This run uses the ASAP7 PDK with modified .lib files. The gates' delay, capacitance and power values were changed, so the results differ from those of the original ASAP7. The other PDK files (.lef, .gds, wire RC) are unchanged.

[src/rtl/cache_ctrl.sv]
// Blocking miss controller: hit answers 2 cycles after accept, miss answers Block_Words+4 cycles or more.
// One request outstanding (req_ready_o low while busy); optional hit/miss counters under CACHE_CTRL_STATS_EN.
module cache_ctrl #(
  parameter int Addr_Width   = 32,
  parameter int Word_Width   = 32,
  parameter int Block_Words  = 8,
  parameter int Offset_Width = $clog2(Block_Words)
) (
  input  logic                              clk_i,
  input  logic                              rst_ni,
  input  logic                              req_valid_i,
  output logic                              req_ready_o,
  input  logic [Addr_Width-1:0]             req_addr_i,
  output logic                              rsp_valid_o,
  output logic [Word_Width-1:0]             rsp_data_o,
  output logic [1:0]                        cache_cmd_o,
  output logic [Addr_Width-1:0]             cache_addr_o,
  output logic [Word_Width*Block_Words-1:0] cache_data_o,
  input  logic                              cache_hit_i,
  input  logic [Word_Width-1:0]             cache_data_i,
  input  logic                              cache_evict_i,
  input  logic [Addr_Width-1:0]             cache_evict_addr_i,
  output logic                              mem_req_valid_o,
  input  logic                              mem_req_ready_i,
  output logic [Addr_Width-1:0]             mem_req_addr_o,
  input  logic                              mem_rsp_valid_i,
  input  logic [Word_Width-1:0]             mem_rsp_data_i,
  output logic                              evict_valid_o,
  output logic [Addr_Width-1:0]             evict_addr_o,
  output logic [31:0]                       hit_count_o,
  output logic [31:0]                       miss_count_o
);

  typedef enum logic [2:0] {IDLE, LOOKUP, MISS_REQ, REFILL, FILL} state_t;

  state_t                         state, state_nx;
  logic [Addr_Width-1:0]          addr_q;
  logic [Offset_Width-1:0]        beat_q;
  logic [Word_Width-1:0]          line_q [Block_Words];
  logic [Word_Width*Block_Words-1:0] line_flat;
  logic [Offset_Width-1:0]        offset;

  assign offset       = addr_q[Offset_Width-1:0];
  assign cache_addr_o = addr_q;

  for (genvar k = 0; k < Block_Words; k++) begin : g_flat
    assign line_flat[k*Word_Width +: Word_Width] = line_q[k];
  end

  always_ff @(posedge clk_i or negedge rst_ni) begin
    if (!rst_ni) state <= IDLE;
    else         state <= state_nx;
  end

  always_comb begin
    state_nx        = state;
    req_ready_o     = 1'b0;
    cache_cmd_o     = 2'b00;
    cache_data_o    = '0;
    mem_req_valid_o = 1'b0;
    mem_req_addr_o  = '0;
    case (state)
      IDLE: begin
        req_ready_o = 1'b1;
        if (req_valid_i) state_nx = LOOKUP;
      end
      LOOKUP: begin
        cache_cmd_o = 2'b10;
        state_nx    = cache_hit_i ? IDLE : MISS_REQ;
      end
      MISS_REQ: begin
        mem_req_valid_o = 1'b1;
        mem_req_addr_o  = addr_q & ~Addr_Width'(Block_Words - 1);
        if (mem_req_ready_i) state_nx = REFILL;
      end
      REFILL: begin
        if (mem_rsp_valid_i && beat_q == Offset_Width'(Block_Words - 1)) state_nx = FILL;
      end
      FILL: begin
        cache_cmd_o  = 2'b01;
        cache_data_o = line_flat;
        state_nx     = IDLE;
      end
      default: state_nx = IDLE;
    endcase
  end

  always_ff @(posedge clk_i or negedge rst_ni) begin
    if (!rst_ni) begin
      addr_q        <= '0;
      beat_q        <= '0;
      rsp_valid_o   <= 1'b0;
      rsp_data_o    <= '0;
      evict_valid_o <= 1'b0;
      evict_addr_o  <= '0;
    end else begin
      rsp_valid_o   <= 1'b0;
      evict_valid_o <= 1'b0;
      if (state == IDLE && req_valid_i) addr_q <= req_addr_i;
      if (state == LOOKUP && cache_hit_i) begin
        rsp_valid_o <= 1'b1;
        rsp_data_o  <= cache_data_i;
      end
      if (state == MISS_REQ && mem_req_ready_i) beat_q <= '0;
      if (state == REFILL && mem_rsp_valid_i) beat_q <= beat_q + 1'b1;
      if (state == FILL) begin
        rsp_valid_o <= 1'b1;
        rsp_data_o  <= line_q[offset];
        if (cache_evict_i) begin
          evict_valid_o <= 1'b1;
          evict_addr_o  <= cache_evict_addr_i;
        end
      end
    end
  end

  // Line buffer is only observed after a full refill, so it needs no reset.
  always_ff @(posedge clk_i) begin
    if (state == REFILL && mem_rsp_valid_i) line_q[beat_q] <= mem_rsp_data_i;
  end

`ifdef CACHE_CTRL_STATS_EN
  logic [31:0] hit_cnt, miss_cnt;
  always_ff @(posedge clk_i or negedge rst_ni) begin
    if (!rst_ni) begin
      hit_cnt  <= '0;
      miss_cnt <= '0;
    end else if (state == LOOKUP) begin
      if (cache_hit_i && hit_cnt != 32'hFFFF_FFFF)   hit_cnt  <= hit_cnt + 32'd1;
      if (!cache_hit_i && miss_cnt != 32'hFFFF_FFFF) miss_cnt <= miss_cnt + 32'd1;
    end
  end
  assign hit_count_o  = hit_cnt;
  assign miss_count_o = miss_cnt;
`else
  assign hit_count_o  = 32'd0;
  assign miss_count_o = 32'd0;
`endif

endmodule

[config.mk]
export PLATFORM = asap7
export DESIGN_NAME = cache_ctrl
export DESIGN_NICKNAME = d
export VERILOG_FILES = /design/src/rtl/cache_ctrl.sv
export SDC_FILE = /design/constraint.sdc
export NUM_CORES = 1
export LEC_CHECK = 0
export ABC_AREA = 1
export ABC_CLOCK_PERIOD_IN_PS = 355
export BUFFER_PORTS_ARGS = -buffer_cell BUFx2_ASAP7_75t_R
export CAP_MARGIN = 20
export CORE_AREA = 1.2 1.2 33.5 20.8
export CORNER = TC
export DETAILED_ROUTE_END_ITERATION = 8
export DIE_AREA = 0 0 34.7 22
export PLACE_DENSITY = 0.86
export SLEW_MARGIN = 20
export SYNTH_ARGS = -nofsm -noshare
export SYNTH_HDL_FRONTEND = slang
export SYNTH_SLANG_ARGS = --single-unit
export TC_NLDM_LIB_FILES = /design/modified/asap7sc7p5t_AO_RVT_TT_nldm_211120.lib /design/modified/asap7sc7p5t_INVBUF_RVT_TT_nldm_220122.lib /design/modified/asap7sc7p5t_OA_RVT_TT_nldm_211120.lib /design/modified/asap7sc7p5t_SIMPLE_RVT_TT_nldm_211120.lib /design/modified/asap7sc7p5t_SEQ_RVT_TT_nldm_220123.lib
[constraint.sdc]
# times in ps, capacitances in fF
create_clock -name clk_i -period 355 [get_ports clk_i]
set_clock_uncertainty 5 [all_clocks]
set_input_delay 17.75 -clock clk_i [delete_from_list [all_inputs] [get_ports clk_i]]
set_output_delay 17.75 -clock clk_i [all_outputs]
set_load 0.5 [all_outputs]
[asap7_excerpts/config.mk]
# Some lines of asap7/config.mk
# A value set with ?= is a default, which the design's own settings replace.
export DONT_USE_CELLS          = *x1p*_ASAP7* *xp*_ASAP7*
export DONT_USE_CELLS          += SDF* ICG*
export PLACE_DENSITY ?= 0.60
export MIN_ROUTING_LAYER       ?= M2
export MIN_CLK_ROUTING_LAYER   ?= M4
export MAX_ROUTING_LAYER       ?= M7
[asap7_excerpts/tech.lef]
# Some lines of asap7/lef/asap7_tech_1x_201209.lef
LAYER M1
  TYPE ROUTING ;
  DIRECTION VERTICAL ;
  PITCH 0.036 ;
  WIDTH 0.018 ;
END M1
LAYER M2
  TYPE ROUTING ;
  DIRECTION HORIZONTAL ;
  WIDTH 0.018 ;
  PITCH 0.045 0.036 ;
END M2
LAYER M3
  TYPE ROUTING ;
  DIRECTION VERTICAL ;
  PITCH 0.036 ;
  WIDTH 0.018 ;
END M3
LAYER M4
  TYPE ROUTING ;
  DIRECTION HORIZONTAL ;
  PITCH 0.048 ;
  WIDTH 0.024 ;
END M4
LAYER M5
  TYPE ROUTING ;
  DIRECTION VERTICAL ;
  PITCH 0.048 ;
  WIDTH 0.024 ;
END M5
LAYER M6
  TYPE ROUTING ;
  DIRECTION HORIZONTAL ;
  PITCH 0.064 ;
  WIDTH 0.032 ;
END M6
LAYER M7
  TYPE ROUTING ;
  DIRECTION VERTICAL ;
  PITCH 0.064 ;
  WIDTH 0.032 ;
  TYPE ROUTING ;
  DIRECTION VERTICAL ;
END M7
# Some lines of asap7/lef/asap7sc7p5t_28_R_1x_220121a.lef
SITE asap7sc7p5t
  CLASS CORE ;
  SIZE 0.054 BY 0.270 ;
END asap7sc7p5t
[asap7_excerpts/setRC.tcl]
# Some lines of asap7/setRC.tcl
# kohm/um and fF/um, for estimates until the routed wires are extracted.
set_layer_rc -layer M2 -resistance 4.62311E-02 -capacitance 1.84542E-01
set_layer_rc -layer M3 -resistance 3.63251E-02 -capacitance 1.53955E-01
set_layer_rc -layer M4 -resistance 2.03083E-02 -capacitance 1.89434E-01
set_layer_rc -layer M5 -resistance 1.93005E-02 -capacitance 1.71593E-01
set_layer_rc -layer M6 -resistance 1.18619E-02 -capacitance 1.76146E-01
set_layer_rc -layer M7 -resistance 1.25311E-02 -capacitance 1.47030E-01
set_wire_rc -signal -resistance 3.23151E-02 -capacitance 1.73323E-01
set_wire_rc -clock -resistance 5.13971E-02 -capacitance 1.44549E-01
[asap7_excerpts/modified/cells.lib]
/* Modified .lib (not the original ASAP7 values) */
/* Excerpt of the modified library that the flow read. It holds, for a selection of cell families,
   the type with the most total area after synthesis of run 1. It also covers part of the worst
   setup path after layout of run 1. Delay tables are given for some arcs of that path, cut to the
   rows and columns near its slews and loads. The other tables are samples, cut to their first index
   points. Units and nominal conditions, the same in each file, are given once. Everything else is
   left out. */
/* /design/modified/asap7sc7p5t_INVBUF_RVT_TT_nldm_220122.lib (modified) */
library (asap7sc7p5t_INVBUF_RVT_TT_nldm_211120) {
  delay_model : table_lookup;
  capacitive_load_unit (1,ff);
  leakage_power_unit : "1pW";
  time_unit : "1ps";
  voltage_unit : "1V";
  nom_voltage : 0.7;
  lu_table_template (delay_template_7x7_x1) {
    variable_1 : input_net_transition;
    variable_2 : total_output_net_capacitance;
  }
  cell (BUFx2_ASAP7_75t_R) {
    area : 0.0729;
    leakage_power () {
      value : 222.374;
    }
    pin (Y) {
      direction : output;
      function : "A";
      timing () {
        related_pin : "A";
        timing_sense : positive_unate;
        timing_type : combinational;
        cell_rise (delay_template_7x7_x1) {
          index_1 ("40, 80");
          index_2 ("1.44, 2.88, 5.76");
          values ( \
            "45.588, 51.216, 61.2528", \
            "57.7096, 63.5052, 73.6148" \
          );
        }
      }
    }
    pin (A) {
      direction : input;
      capacitance : 0.486194;
    }
  }
  cell (INVx1_ASAP7_75t_R) {
    area : 0.04374;
    leakage_power () {
      value : 104.364;
    }
    pin (Y) {
      direction : output;
      function : "!A";
    }
    pin (A) {
      direction : input;
      capacitance : 0.570334;
    }
  }
  cell (INVx3_ASAP7_75t_R) {
    area : 0.0729;
    pin (Y) {
      direction : output;
      function : "!A";
      timing () {
        related_pin : "A";
        timing_sense : negative_unate;
        timing_type : combinational;
        cell_fall (delay_template_7x7_x1) {
          index_1 ("40, 80");
          index_2 ("1.44, 2.88");
          values ( \
            "15.5893, 20.7666", \
            "20.1308, 27.3485" \
          );
        }
      }
    }
    pin (A) {
      direction : input;
      capacitance : 1.62551;
    }
  }
}
/* /design/modified/asap7sc7p5t_OA_RVT_TT_nldm_211120.lib (modified) */
library (asap7sc7p5t_OA_RVT_TT_nldm_211120) {
  lu_table_template (delay_template_7x7_x1) {
    variable_1 : input_net_transition;
    variable_2 : total_output_net_capacitance;
  }
  power_lut_template (power_template_7x7_x1) {
    variable_1 : input_transition_time;
    variable_2 : total_output_net_capacitance;
  }
  cell (OAI21x1_ASAP7_75t_R) {
    area : 0.11664;
    leakage_power () {
      value : 182.111;
    }
    pin (Y) {
      direction : output;
      function : "(!A1 * !A2) + (!B)";
      timing () {
        related_pin : "A1";
        timing_sense : negative_unate;
        timing_type : combinational;
        cell_rise (delay_template_7x7_x1) {
          index_1 ("5, 10, 20");
          index_2 ("0.72, 1.44");
          values ( \
            "15.0841, 19.2448", \
            "17.299, 21.5014", \
            "21.893, 26.3136" \
          );
        }
      }
      internal_power () {
        related_pin : "B";
        when : "(!A1 * A2)";
        rise_power (power_template_7x7_x1) {
          index_1 ("5, 10");
          index_2 ("0.72, 1.44, 2.88");
          values ( \
            "0.503224, 0.508629, 0.517313", \
            "0.488566, 0.498354, 0.501912" \
          );
        }
      }
    }
    pin (A1) {
      direction : input;
      capacitance : 0.867672;
    }
    pin (A2) {
      direction : input;
      capacitance : 0.742948;
    }
    pin (B) {
      direction : input;
      capacitance : 0.975538;
    }
  }
}
/* /design/modified/asap7sc7p5t_SIMPLE_RVT_TT_nldm_211120.lib (modified) */
library (asap7sc7p5t_SIMPLE_RVT_TT_nldm_211120) {
  lu_table_template (delay_template_7x7_x1) {
    variable_1 : input_net_transition;
    variable_2 : total_output_net_capacitance;
  }
  power_lut_template (power_template_7x7_x1) {
    variable_1 : input_transition_time;
    variable_2 : total_output_net_capacitance;
  }
  cell (NAND2x1_ASAP7_75t_R) {
    area : 0.08748;
    leakage_power () {
      value : 255.459;
    }
    pin (Y) {
      direction : output;
      function : "(!A) + (!B)";
      timing () {
        related_pin : "A";
        timing_sense : negative_unate;
        timing_type : combinational;
        cell_rise (delay_template_7x7_x1) {
          index_1 ("5, 10");
          index_2 ("0.72, 1.44, 2.88");
          values ( \
            "17.226, 22.1466, 31.7438", \
            "20.0735, 25.1556, 34.7209" \
          );
        }
      }
    }
    pin (A) {
      direction : input;
      capacitance : 1.01989;
    }
    pin (B) {
      direction : input;
      capacitance : 1.02004;
    }
  }
  cell (NOR2x1_ASAP7_75t_R) {
    area : 0.08748;
    leakage_power () {
      value : 123.915;
    }
    pin (Y) {
      direction : output;
      function : "(!A * !B)";
      timing () {
        related_pin : "B";
        timing_sense : negative_unate;
        timing_type : combinational;
        cell_rise (delay_template_7x7_x1) {
          index_1 ("20, 40");
          index_2 ("0.72, 1.44");
          values ( \
            "20.8724, 26.9028", \
            "26.6485, 34.7036" \
          );
        }
      }
      internal_power () {
        related_pin : "B";
        rise_power (power_template_7x7_x1) {
          index_1 ("5, 10, 20");
          index_2 ("0.72, 1.44, 2.88");
          values ( \
            "0.232643, 0.237202, 0.240478", \
            "0.225267, 0.232283, 0.234229", \
            "0.220203, 0.223941, 0.228094" \
          );
        }
      }
    }
    pin (A) {
      direction : input;
      capacitance : 0.730993;
    }
    pin (B) {
      direction : input;
      capacitance : 0.742541;
    }
  }
  cell (OR3x2_ASAP7_75t_R) {
    area : 0.10206;
    pin (Y) {
      direction : output;
      function : "(A) + (B) + (C)";
      timing () {
        related_pin : "B";
        timing_sense : positive_unate;
        timing_type : combinational;
        cell_fall (delay_template_7x7_x1) {
          index_1 ("5, 10, 20");
          index_2 ("5.76, 11.52, 23.04");
          values ( \
            "50.8761, 63.3151, 85.654", \
            "52.1924, 64.674, 87.009", \
            "54.8912, 67.3895, 89.7336" \
          );
        }
      }
    }
    pin (A) {
      direction : input;
      capacitance : 0.479083;
    }
    pin (B) {
      direction : input;
      capacitance : 0.446401;
    }
    pin (C) {
      direction : input;
      capacitance : 0.470181;
    }
  }
  cell (OR5x1_ASAP7_75t_R) {
    area : 0.11664;
    leakage_power () {
      value : 215.87;
    }
    pin (Y) {
      direction : output;
      function : "(A) + (B) + (C) + (D) + (E)";
    }
    pin (A) {
      direction : input;
      capacitance : 0.418495;
    }
    pin (B) {
      direction : input;
      capacitance : 0.38043;
    }
    pin (C) {
      direction : input;
      capacitance : 0.379085;
    }
    pin (D) {
      direction : input;
      capacitance : 0.379595;
    }
    pin (E) {
      direction : input;
      capacitance : 0.409815;
    }
  }
  cell (TIEHIx1_ASAP7_75t_R) {
    area : 0.04374;
    leakage_power () {
      value : 1.25387;
    }
    pin (H) {
      direction : output;
      function : "1";
    }
  }
  cell (XNOR2x2_ASAP7_75t_R) {
    area : 0.16038;
    leakage_power () {
      value : 643.381;
    }
    pin (Y) {
      direction : output;
      function : "(A * B) + (!A * !B)";
      timing () {
        related_pin : "A";
        timing_sense : positive_unate;
        timing_type : combinational;
        when : "B";
        cell_rise (delay_template_7x7_x1) {
          index_1 ("5, 10");
          index_2 ("1.44, 2.88, 5.76");
          values ( \
            "28.1536, 32.9049, 41.0644", \
            "29.638, 34.3887, 42.5498" \
          );
        }
      }
    }
    pin (A) {
      direction : input;
      capacitance : 0.865663;
    }
    pin (B) {
      direction : input;
      capacitance : 0.83691;
    }
  }
}
/* /design/modified/asap7sc7p5t_SEQ_RVT_TT_nldm_220123.lib (modified) */
library (asap7sc7p5t_SEQ_RVT_TT_nldm_220123) {
  lu_table_template (delay_template_7x7) {
    variable_1 : input_net_transition;
    variable_2 : total_output_net_capacitance;
  }
  power_lut_template (passive_power_template_7x1) {
    variable_1 : input_transition_time;
  }
  cell (DFFASRHQNx1_ASAP7_75t_R) {
    area : 0.37908;
    pin (QN) {
      direction : output;
      function : "IQN";
      timing () {
        related_pin : "CLK";
        timing_sense : non_unate;
        timing_type : rising_edge;
        cell_rise (delay_template_7x7) {
          index_1 ("10, 20, 40");
          index_2 ("1.44, 2.88, 5.76");
          values ( \
            "72.7445, 83.413, 101.048", \
            "76.9604, 87.6174, 105.246", \
            "83.9144, 94.585, 112.219" \
          );
        }
      }
    }
    pin (CLK) {
      direction : input;
      capacitance : 0.374948;
    }
    pin (D) {
      direction : input;
      capacitance : 0.45496;
    }
    pin (RESETN) {
      direction : input;
      capacitance : 0.59923;
    }
    pin (SETN) {
      direction : input;
      capacitance : 0.874355;
    }
    ff (IQN,IQNN) {
      clear : "!SETN";
      clocked_on : "CLK";
      next_state : "!D";
      preset : "!RESETN";
    }
  }
  cell (DFFHQNx1_ASAP7_75t_R) {
    area : 0.2916;
    leakage_power () {
      value : 500.827;
    }
    pin (QN) {
      direction : output;
      function : "IQN";
    }
    pin (CLK) {
      direction : input;
      capacitance : 0.384536;
      internal_power () {
        when : "(!D * !QN)";
        fall_power (passive_power_template_7x1) {
          index_1 ("5, 10");
          values ( \
            "0.860756, 0.855608" \
          );
        }
      }
    }
    pin (D) {
      direction : input;
      capacitance : 0.452646;
    }
    ff (IQN,IQNN) {
      clocked_on : "CLK";
      next_state : "!D";
    }
  }
}
# results with the modified .lib
**Use of the excerpt's cells after synthesis of run 1**

Cells by type:

| cell | count | area of all instances (um^2) |
|---|---|---|
| OAI21x1 | 646 | 75.349 |
| DFFHQNx1 | 256 | 74.650 |
| NOR2x1 | 576 | 50.388 |
| DFFASRHQNx1 | 104 | 39.424 |
| INVx1 | 427 | 18.677 |
| NAND2x1 | 198 | 17.321 |
| BUFx2 | 206 | 15.017 |
| OR5x1 | 32 | 3.732 |
| XNOR2x2 | 1 | 0.160 |
| INVx3 | 1 | 0.073 |
| TIEHIx1 | 1 | 0.044 |
| types not in the excerpt (14) | 144 | 14.667 |
| all cells | 2592 | 309.504 |

**Worst setup path after layout of run 1, arc by arc**

Loads are pin plus wire capacitance. Wire resistance can move a delay away from a plain table lookup.

- Kind: register -> output
- Clock arrival at the launching flip-flop: 153.1 ps

Arc by arc:

| cell | timing arc | edges | input wire delay (ps) | input slew (ps) | load (fF) | arc delay (ps) | output arrival (ps) |
|---|---|---|---|---|---|---|---|
| DFFASRHQNx1 | CLK->QN | rise->rise | 0.0 | 27.8 | 2.41 | 86.8 | 239.9 |
| INVx3 | A->Y | rise->fall | 0.2 | 44.4 | 1.15 | 15.0 | 255.0 |
| OR3x2 | B->Y | fall->fall | 0.1 | 16.3 | 9.66 | 61.8 | 316.9 |
| BUFx12f | A->Y | fall->fall | 0.2 | 50.8 | 21.96 | 55.1 | 372.2 |
| BUFx6f | A->Y | fall->fall | 2.1 | 38.5 | 14.53 | 56.9 | 431.2 |
| NOR2x1 | B->Y | fall->rise | 1.6 | 37.7 | 1.44 | 33.7 | 466.5 |
| BUFx2 | A->Y | rise->rise | 0.3 | 41.1 | 0.88 | 43.7 | 510.5 |

- Arrival time: 510.6 ps
- Required time: 332.2 ps
- Path slack: -178.4 ps

# results with the modified .lib
==> results of run 1 <==
sequential cells by signal, indices dropped and copies added (netlist names):
signal and count:
beat_q 3, cache_addr_o 32, evict_addr_o 32, evict_valid_o 1
line_q 256, rsp_data_o 32, rsp_valid_o 1, state 3
cell usage in the layout (no fill, tap or decap), types with 17 or more instances in the layout:
master       instances
NOR2x1             466
TIEHIx1            104
BUFx2              843
BUFx16f             17
BUFx6f              92
BUFx12f             68
INVx1              417
OAI21x1            646
BUFx3              223
NOR2x2             110
OA21x2              64
NAND2x2             55
TIELOx1             67
DFFASRHQNx1        104
DFFHQNx1           256
OR5x1               32
NAND2x1            146
logic make-up after synthesis:
group	after synthesis	share of synthesized area [%]
flip-flops	360	36.9
XOR/XNOR	2	0.104
AND/OR/NAND/NOR	826	23.7
buffers and inverters	689	12.7
AO/OA/AOI/OAI	713	26.6
other	2	0.0283
timing repair:
item,in CTS,in global routing
resized for setup,97,406
setup buffers,7,33
endpoints found under the setup margin,654,666
hold buffers,471,1
pin swaps,1,9
cloned,4,45
endpoints found under the hold margin,463,1
per-stage QoR:
step                area, µm²  hold WS (ps)  utilization, %  power (W)
global placement          362          40.5            57.7    0.00681
detailed placement        362          41.5            57.7    0.00684
finish                    433          2.25            69.1    0.00826
CTS                       407         0.225            65.0    0.00778
floorplan                 329         -13.7               -    0.00620
global route              433         0.532            69.1    0.00845
how the worst max path moves through the flow:
stage / to / slack [ps] / cells past startpoint
final: cache_data_o[34] / -178 / 6
after global routing: cache_data_o[3] / -192 / 6
after CTS: cache_data_o[141] / -164 / 6
after detailed placement: rsp_data_o[1] / -76 / 8
after global placement: rsp_data_o[1] / -76 / 8
after floorplan: evict_addr_o[23] / -49 / 10
worst register-to-register path, stage delays in order, from the launching register on:
cell,delay (ps)
DFFASRHQNx1,84
INVx2,23
OR3x2,44
BUFx6f,44
BUFx6f,31
INVx6,13
BUFx12f,33
BUFx6f,37
BUFx6f,29
BUFx12f,29
BUFx12f,33
BUFx6f,33
OAI21x1,12
INVx1,18
NOR2x1,19
power breakdown:
part | internal, W | total [W] | switching (W)
logic | 0.00192 | 0.00392 | 0.00201
clock network | 0.000529 | 0.000906 | 0.000377
registers | 0.00304 | 0.00344 | 0.000395
total | 0.00549 | 0.00826 | 0.00278
routing by layer:
layer,track usage [%],part of all wire (%)
M7,0,0
M6,0,0.061
M5,3.73,5.2
M4,6.00,16
M3,29.5,46
M2,37.5,33
cell usage after synthesis:
master / instances / area [µm²]
OAI21x1: 646 / 75.3
NOR2x1: 576 / 50.4
INVx1: 427 / 18.7
DFFHQNx1: 256 / 74.6
BUFx2: 206 / 15.0
NAND2x1: 198 / 17.3
DFFASRHQNx1: 104 / 39.4
OA21x2: 64 / 6.53
OR5x1: 32 / 3.73
BUFx3: 31 / 2.71
OR3x1: 15 / 1.31
BUFx4f: 12 / 1.40
INVx2: 5 / 0.292
BUFx6f: 4 / 0.583
OAI22x1: 3 / 0.437
BUFx12f: 2 / 0.525
NAND2x2: 2 / 0.292
OR2x2: 2 / 0.175
INVx3: 1 / 0.0729
INVx5: 1 / 0.102
OR4x1: 1 / 0.102
TIEHIx1: 1 / 0.0437
TIELOx1: 1 / 0.0437
XNOR2x2: 1 / 0.160
XOR2x2: 1 / 0.160
area by class of cell:
class                      instances  area, µm²
timing repair inverter             1      0.146
timing repair buffer            1239        114
clock inverter                     3      0.219
tie                              171       7.48
sequential                       360        114
inverter                         434       19.5
multi-input combinational       1542        166
clock buffer                      29       6.98
fill                            2682        193
tap                              181       5.28
==> out/metrics.cfg, run 1 <==
[detailed_routing]
ant_nets = 0
route.layer.m2.wl_um = 3810
drt_iter0_markers = 507
wirelength_um = 11500
num_vias = 28900
avgViaCountPerCell = 7.30
first_pass_iters = 4
route.m4.wl_um = 1840
m3RoutedLength_um = 5250
drc = 0
wl_per_cell_um = 2.91

[setup_path]
rr_startpoint = state[1]
path_delay_family = buffers and inverters
r2r_setup_slack_ps = -159
path_buf_inv = 4
worst_path_largest_cell_delay_ps = 87
critical_path.endpoint_type = primary output
cp_slowest_cell = DFFASRHQNx1
setup.worst_path.start = state[0]
cp-start-kind = flop
crit-reg2reg-capture = rsp_data_o[20]
path_class = reg2out
required_ps = 332
worstPathMaxFanout = 15
arrival_ps = 511
critical_path.cell_chain = INVx3 > OR3x2 > BUFx12f > BUFx6f > NOR2x1 > BUFx2
reg2reg_depth = 14

[power]
power_density_mw_per_mm2 = 19100
p_leak_nw = 748
vdd_ir_drop_max_mv = 7.40

[clock_tree]
cts_tree = done
cts_buffers = 19
root_buffer = BUFx8
clk_latency_ps = 155
clk_path_buf_depth = 3
clk_pin_slew_ps = 28
clock-sinks = 360
ctsHtreeMaxLevel = 1

[die]
core_area_um2 = 627
placementRows = 72
initial_utilization_pct = 49.4
die_w_um = 34.7
io_pins = 589
die_h_um = 22
die_area_um2 = 763

[logic_synthesis]
synth.distinct_cells = 25
syn_area_um2 = 310
ys_ff_latch = 360
avgSynthCellArea_um2 = 0.119
synth_seq_area_share_pct = 36.9
syn_inst = 2592
ys_warn_count = 1

[placed_design]
placed_cells = 3368
place_congestion = 0.618
io_buffer_count = 521
preCtsSetupSlack_ps = -76.3
dp_hpwl_um = 7150

[worst_hold_path]
hp-class = in2reg
whs_endpoint = line_q[6][13]
holdPathStages = 5
hp-start = mem_rsp_data_i[13]

[timing]
maxSlewHeadroom_pct = 37.0
drv_slew = 0
setup_tns_ps = -79160
rsz0062_at_grt = true
setup_ws_ps = -178
tightest_slew_ps = 202
post-route-period-util_pct = 150
hold_viol = 0
fin_crit_ps = 533
setup_viol = 658
max_freq_mhz = 1870

[final_layout]
antenna_cells = 0
nNetsFinal = 3903
syn_to_final_growth_pct = 40.0
drive_above_1_share_pct = 40.5
fin_cells = 3960

[grt]
grt_overflow_total = 0
grt_pass1_wl_um = 14800
grt_usage_pct = 15.6
grt_max_degree = 45
grt_pass1_vias = 24800

[run]
cap_viol_max_count = 0

[outcome]
status = complete, but fails checks
violations = negative setup slack

Note: power is estimated with default switching activity, not from simulation.
==> inputs of run 2 (changes only) <==
--- a/config.mk
+++ b/config.mk
@@ -8,11 +8,12 @@
 export ABC_AREA = 1
 export ABC_CLOCK_PERIOD_IN_PS = 355
 export BUFFER_PORTS_ARGS = -buffer_cell BUFx2_ASAP7_75t_R
-export CAP_MARGIN = 20
-export CORE_AREA = 1.2 1.2 33.5 20.8
+export CELL_PAD_IN_SITES_DETAIL_PLACEMENT = 1
+export CELL_PAD_IN_SITES_GLOBAL_PLACEMENT = 2
+export CORE_AREA = 1.2 1.2 42.1 26
 export CORNER = TC
 export DETAILED_ROUTE_END_ITERATION = 8
-export DIE_AREA = 0 0 34.7 22
+export DIE_AREA = 0 0 43.3 27.2
 export PLACE_DENSITY = 0.86
 export SLEW_MARGIN = 20
 export SYNTH_ARGS = -nofsm -noshare
# results with the modified .lib
==> out/metrics.cfg, run 2 (same netlist as run 1, synthesis figures left out) <==
[outcome]
status = complete, but fails checks
violations = negative setup slack

[placed_design]
preCtsSetupSlack_ps = -91.3  ; -15.1 ps
dp_hpwl_um = 8520  ; +19%
place_congestion = 0.578  ; -6.3%
postPlaceCellArea_um2 = 364  ; +0.70%
io_buffer_count = 521  ; unchanged

[grt]
m3_usage_pct = 23.0  ; -6.6 points
grt_pass1_wl_um = 16600  ; +12%
grt_pass1_vias = 25800  ; +3.9%
grt_overflow_total = 0  ; unchanged
m2_usage_pct = 28.1  ; -9.3 points
grt_max_degree = 42  ; -6.7%
m4_usage_pct = 3.06  ; -2.9 points
grt_usage_pct = 11.6  ; -4.0 points
top_usage_layer = M2

[power]
power_density_mw_per_mm2 = 19000  ; -0.19%
p_int_w = 0.00544  ; -0.83%
p_leak_nw = 711  ; -4.9%
seq_power_share_pct = 41.9  ; +0.3 points
p_switching_w = 0.00279  ; +0.35%
swShare_pct = 33.9  ; +0.26 points
power_frac_comb_pct = 45.2  ; -2.3 points
vdd_ir_drop_max_mv = 5.91  ; -20%
clock_power_share_pct = 12.9  ; +1.9 points

[final_layout]
final_cell_area_um2 = 432  ; -0.25%
antenna_cells = 0  ; unchanged
final_cell_mix = BUFx2 (894), OAI21x1 (646), NOR2x1 (426), INVx1 (424), BUFx3 (269)
largest_reg_flops = 256  ; unchanged
fill_cells = 6724  ; +150%
largest-register = line_q
layout_commonest_cell = BUFx2
drive_above_1_share_pct = 40.8  ; +0.31 points
syn_to_final_growth_pct = 39.7
nNetsFinal = 3950  ; +1.2%

[clock_tree]
clk_pin_slew_ps = 27  ; about the same
cts_buffers = 22  ; +3
root_buffer = BUFx8
clk_latency_ps = 165  ; +10 ps
cts_tree = done
clock-sinks = 360  ; unchanged
ctsHtreeMaxLevel = 1  ; unchanged
clk_path_buf_depth = 3  ; unchanged

[detailed_routing]
wirelength_um = 12100  ; +5.2%
avgViaCountPerCell = 6.87  ; -5.8%
m3RoutedLength_um = 5650  ; +7.6%
route.layer.m2.wl_um = 4830  ; +27%
first_pass_iters = 4  ; unchanged
drc = 0  ; unchanged
ant_nets = 0  ; unchanged
drt_iter0_markers = 355  ; -30%
route.m4.wl_um = 1090  ; -41%
wl_per_cell_um = 2.98  ; +2.7%
num_vias = 27900  ; -3.5%

[die]
die_h_um = 27.2  ; +24%
placementRows = 91  ; +26%
initial_utilization_pct = 30.9  ; -19 points
core_area_mm2 = 0.00100  ; +60%
die_w_um = 43.3  ; +25%
die_area_mm2 = 0.00118  ; +54%
io_pins = 589  ; unchanged

[setup_path]
cp_slowest_cell = DFFASRHQNx1
cp-start-kind = flop
worstPathMaxFanout = 10  ; -5
critical_path.endpoint_type = primary output
arrival_ps = 530  ; +19 ps
path_class = reg2out
worst_path_largest_cell_delay_ps = 87  ; about the same
critical_path.cell_chain = INVx3 > OR3x4 > BUFx12f > BUFx6f > NOR2x1 > BUFx3
required_ps = 332  ; about the same

[timing]
setup_viol = 670  ; +1.8%
max_freq_mhz = 1810  ; -3.5%
drv_slew = 0  ; unchanged
hold_viol = 0  ; unchanged
post-route-period-util_pct = 156  ; +5.5 points
tightest_slew_ps = 159  ; -43.1 ps
fin_crit_ps = 553  ; +19.5 ps
rsz0062_at_grt = true
maxSlewHeadroom_pct = 50.5  ; +13 points
setup_ws_ps = -198  ; -19.5 ps

[worst_hold_path]
hp-class = in2reg

[run]
cap_viol_max_count = 0  ; unchanged

run 2: cell types whose count changed in the layout (fill, tap and decap cells not counted), sizes merged:
cell | previous run | this run
INV | 438 | 440
NAND2 | 201 | 200
CKINVDC | 0 | 2
BUF | 1268 | 1317
run 2: routing by layer:
layer  vias to the layer above  part of all wire, %
M5                           4                  4.5
M7                           -                0.041
M2                       15400                   40
M6                           2                    0
M3                        1751                   47
M1                       10200                    -
M4                         536                  9.0
run 2: power by group through the flow:
stage                     Clock (W)  Sequential [W]  Combinational (W)
final                       0.00106         0.00345            0.00372
after global routing        0.00111         0.00348            0.00390
after CTS                   0.00107         0.00341            0.00359
after detailed placement          0         0.00349            0.00344
after global placement            0         0.00349            0.00342
after floorplan                   0         0.00337            0.00283
run 2: final timing paths:
| kind | startpoint | to | slack (ps) | cells past startpoint |
|---|---|---|---|---|
| max reg2reg | state[0] | evict_addr_o[27] | -136 | 9 |
| max | state[0] | cache_data_o[53] | -198 | 6 |
| min | cache_data_i[16] | rsp_data_o[16] | 4 | 6 |
| min in group asynchronous | rst_ni | state[2] | 23 | 6 |
| max in group asynchronous | rst_ni | rsp_data_o[22] | 171 | 7 |
| min reg2reg | line_q[6][1] | line_q[6][1] | 90 | 3 |
run 2: worst max-delay path, delay by kind of cell (launching register included):
family                 cells  cell delay (ps)
buffers and inverters      4              162
AND/OR/NAND/NOR            2              102
flip-flops                 1               87
run 2: metrics by stage:
stage / total power [W] / util (%) / hold slack (ps) / TNS (ps) / cells
final: 0.00823 / 43.1 / 4.42 / -87354 / 4059
after global routing: 0.00849 / 43.1 / 1.63 / -98997 / 4059
after CTS: 0.00807 / 41.8 / 0.0948 / -79890 / 4037
after detailed placement: 0.00694 / 36.3 / 56.9 / -25558 / 3427
after global placement: 0.00691 / 36.3 / 57.7 / -24037 / 3427
after floorplan: 0.00620 / - / -13.7 / -4333 / 2761
run 2: final cells by class:
class	instances	area [µm²]	area share [%]
tap	228	6.65	1.54
timing repair buffer	1285	110	25.5
inverter	434	19.4	4.50
clock inverter	8	1.12	0.260
clock buffer	32	8.33	1.93
multi-input combinational	1541	165	38.2
tie	171	7.48	1.73
sequential	360	114	26.4
run 2: repair_timing:
item / CTS / global route
hold buffers: 550 / 0
endpoints found under the hold margin: 463 / 0
pin swaps: 0 / 2
setup endpoints to repair: 665 / 701
cloned: 10 / 14
setup buffers: 10 / 10
==> inputs of run 3 (changes only) <==
--- a/config.mk
+++ b/config.mk
@@ -6,15 +6,15 @@
 export NUM_CORES = 1
 export LEC_CHECK = 0
 export ABC_AREA = 1
-export ABC_CLOCK_PERIOD_IN_PS = 355
+export ABC_CLOCK_PERIOD_IN_PS = 630
 export BUFFER_PORTS_ARGS = -buffer_cell BUFx2_ASAP7_75t_R
 export CELL_PAD_IN_SITES_DETAIL_PLACEMENT = 1
 export CELL_PAD_IN_SITES_GLOBAL_PLACEMENT = 2
-export CORE_AREA = 1.2 1.2 42.1 26
+export CORE_AREA = 1.2 1.2 40.3 24.9
 export CORNER = TC
 export DETAILED_ROUTE_END_ITERATION = 8
-export DIE_AREA = 0 0 43.3 27.2
-export PLACE_DENSITY = 0.86
+export DIE_AREA = 0 0 41.5 26.1
+export PLACE_DENSITY = 0.89
 export SLEW_MARGIN = 20
 export SYNTH_ARGS = -nofsm -noshare
 export SYNTH_HDL_FRONTEND = slang
==> constraint.sdc (replaced) <==
# times in ps, capacitances in fF
create_clock -name clk_i -period 630 [get_ports clk_i]
set_clock_uncertainty 5 [all_clocks]
set_input_delay 31.5 -clock clk_i [delete_from_list [all_inputs] [get_ports clk_i]]
set_output_delay 31.5 -clock clk_i [all_outputs]
set_load 0.5 [all_outputs]
# results with the modified .lib
==> out/metrics.cfg, run 3 (same netlist as run 1, synthesis figures left out) <==
[setup_path]
critical_path.endpoint_type = primary output
critical_path.cell_chain = INVx2 > OR3x2 > BUFx8 > BUFx12f > NOR2x1 > BUFx2
worstPathMaxFanout = 19  ; +9
cp-start-kind = flop
cp_slowest_cell = DFFASRHQNx1
required_ps = 594  ; +261 ps
path_class = reg2out
worst_path_largest_cell_delay_ps = 93  ; +6 ps
arrival_ps = 570  ; +40 ps

[timing]
post-route-period-util_pct = 96.2
rsz0062_at_grt = true
worst_hold_slack_ps = 4.74  ; +0.319 ps
setup_viol = 0  ; -100%
max_freq_mhz = 1650
fin_crit_ps = 606
hold_viol = 0  ; unchanged
maxSlewHeadroom_pct = 25.8  ; -25 points
setup_tns_ps = 0  ; +87354 ps
drv_slew = 0  ; unchanged
tightest_slew_ps = 238  ; +79.0 ps

[power]
p_leak_nw = 614  ; -14%
p_int_w = 0.00295  ; -46%
power_frac_comb_pct = 43.5  ; -1.7 points
clock_power_share_pct = 12.9  ; about the same
vdd_ir_drop_max_mv = 3.69  ; -38%
total_power_w = 0.00440  ; -46%
power_density_mw_per_mm2 = 11100  ; -42%
p_switching_w = 0.00146  ; -48%
seq_power_share_pct = 43.5  ; +1.6 points
swShare_pct = 33.0  ; -0.82 points

[final_layout]
regArea_um2 = 114  ; unchanged
antenna_cells = 0  ; unchanged
fill_cells = 6294  ; -6.4%
syn_to_final_growth_pct = 28.1
layout_commonest_cell = BUFx2
largest-register = line_q
largest_reg_flops = 256  ; unchanged
final_cell_mix = BUFx2 (984), OAI21x1 (646), NOR2x1 (576), INVx1 (425), DFFHQNx1 (256)
multiInputGateArea_um2 = 156  ; -5.5%
nNetsFinal = 3727  ; -5.6%
drive_above_1_share_pct = 32.8  ; -8.0 points

[grt]
grt_overflow_total = 0  ; unchanged
grt_pass1_vias = 24500  ; -5.3%
grt_pass1_wl_um = 15600  ; -6.2%
grt_max_degree = 66  ; +57%
grt_usage_pct = 11.8  ; +0.20 points

[detailed_routing]
num_vias = 26300  ; -5.6%
first_pass_iters = 5  ; +1
wirelength_um = 11200  ; -7.7%
wl_per_cell_um = 2.92  ; -2.1%
ant_nets = 0  ; unchanged
drt_iter0_markers = 367  ; +3.4%
avgViaCountPerCell = 6.88  ; +0.17%
drc = 0  ; unchanged

[clock_tree]
clock-sinks = 360  ; unchanged
root_buffer = BUFx8
cts_buffers = 21  ; -4.5%
clk_latency_ps = 165  ; about the same
cts_tree = done
ctsHtreeMaxLevel = 1  ; unchanged
clk_pin_slew_ps = 29  ; +2 ps
clk_path_buf_depth = 3  ; unchanged

[die]
initial_utilization_pct = 33.7  ; +2.9 points
die_area_mm2 = 0.00108  ; -8.0%
io_pins = 589  ; unchanged
core_area_um2 = 917  ; -8.6%
die_w_um = 41.5  ; -4.2%
placementRows = 87  ; -4.4%
die_h_um = 26.1  ; -4.0%

[placed_design]
place_congestion = 0.571  ; -1.3%
dp_hpwl_um = 7620  ; -11%
io_buffer_count = 521  ; unchanged

[worst_hold_path]
hp-class = in2async

[run]
cap_viol_max_count = 0  ; unchanged

[outcome]
status = completed

-- run 3: area by class of cell --
class,count,area share (%)
Sequential cell,360,28.8
Timing Repair Buffer,1063,21.4
Multi-Input combinational cell,1541,39.3
Tap cell,218,1.60
Inverter,434,4.87
Tie cell,171,1.89
Clock buffer,31,1.97
Clock inverter,7,0.154
-- run 3: worst max-delay path, delay by kind of cell, from the launching register on --
| family | cells | cell delay (ps) |
|---|---|---|
| AND/OR/NAND/NOR | 2 | 89 |
| flip-flops | 1 | 93 |
| buffers and inverters | 4 | 209 |
-- run 3: worst paths after layout --
check / from / endpoint / slack (ps) / cells after the start
setup / recovery: state[0] / cache_data_o[22] / 24 / 6
hold / removal: rst_ni / rsp_data_o[13] / 5 / 5
setup reg to reg: cache_addr_o[0] / rsp_data_o[12] / 35 / 9
hold reg to reg: beat_q[0] / beat_q[0] / 83 / 1
max in group asynchronous: rst_ni / rsp_data_o[23] / 535 / 5
min in group clk_i: cache_data_i[2] / rsp_data_o[2] / 8 / 6
-- run 3: timing repair --
item / in CTS / in global routing
hold endpoints to repair: 411 / 0
setup buffers: 0 / 3
pin swaps: 0 / 1
hold buffers: 462 / 0
gates cloned: 1 / 10
endpoints found under the setup margin: 226 / 220
-- run 3: layer usage --
metal | GRT usage (%) | vias up | wire length [µm]
M3 | 23.5 | 1531 | 5190
M1 | - | 9756 | -
M7 | 0 | - | 0
M4 | 3.34 | 514 | 983
M5 | 2.63 | 0 | 503
M2 | 28.1 | 14500 | 4500
M6 | 0 | 0 | 0
-- run 3: power by group through the flow --
stage / registers [W] / clock network (W) / logic (W)
floorplan: 0.00190 / 0 / 0.00143
detailed placement: 0.00196 / 0 / 0.00179
global route: 0.00193 / 0.000594 / 0.00202
CTS: 0.00192 / 0.000574 / 0.00190
global placement: 0.00196 / 0 / 0.00177
finish: 0.00192 / 0.000569 / 0.00192
-- run 3: per-stage QoR --
stage / setup slack (ps) / std cells / utilization, % / instance area (µm²)
2_1_floorplan: 221 / 2761 / - / 317
3_3_place_gp: 81.3 / 3306 / 38.0 / 348
3_5_place_dp: 52.1 / 3308 / 38.0 / 349
4_1_cts: -4.25 / 3809 / 42.7 / 392
5_1_grt: -2.14 / 3825 / 43.2 / 397
6_report: 23.7 / 3825 / 43.2 / 397
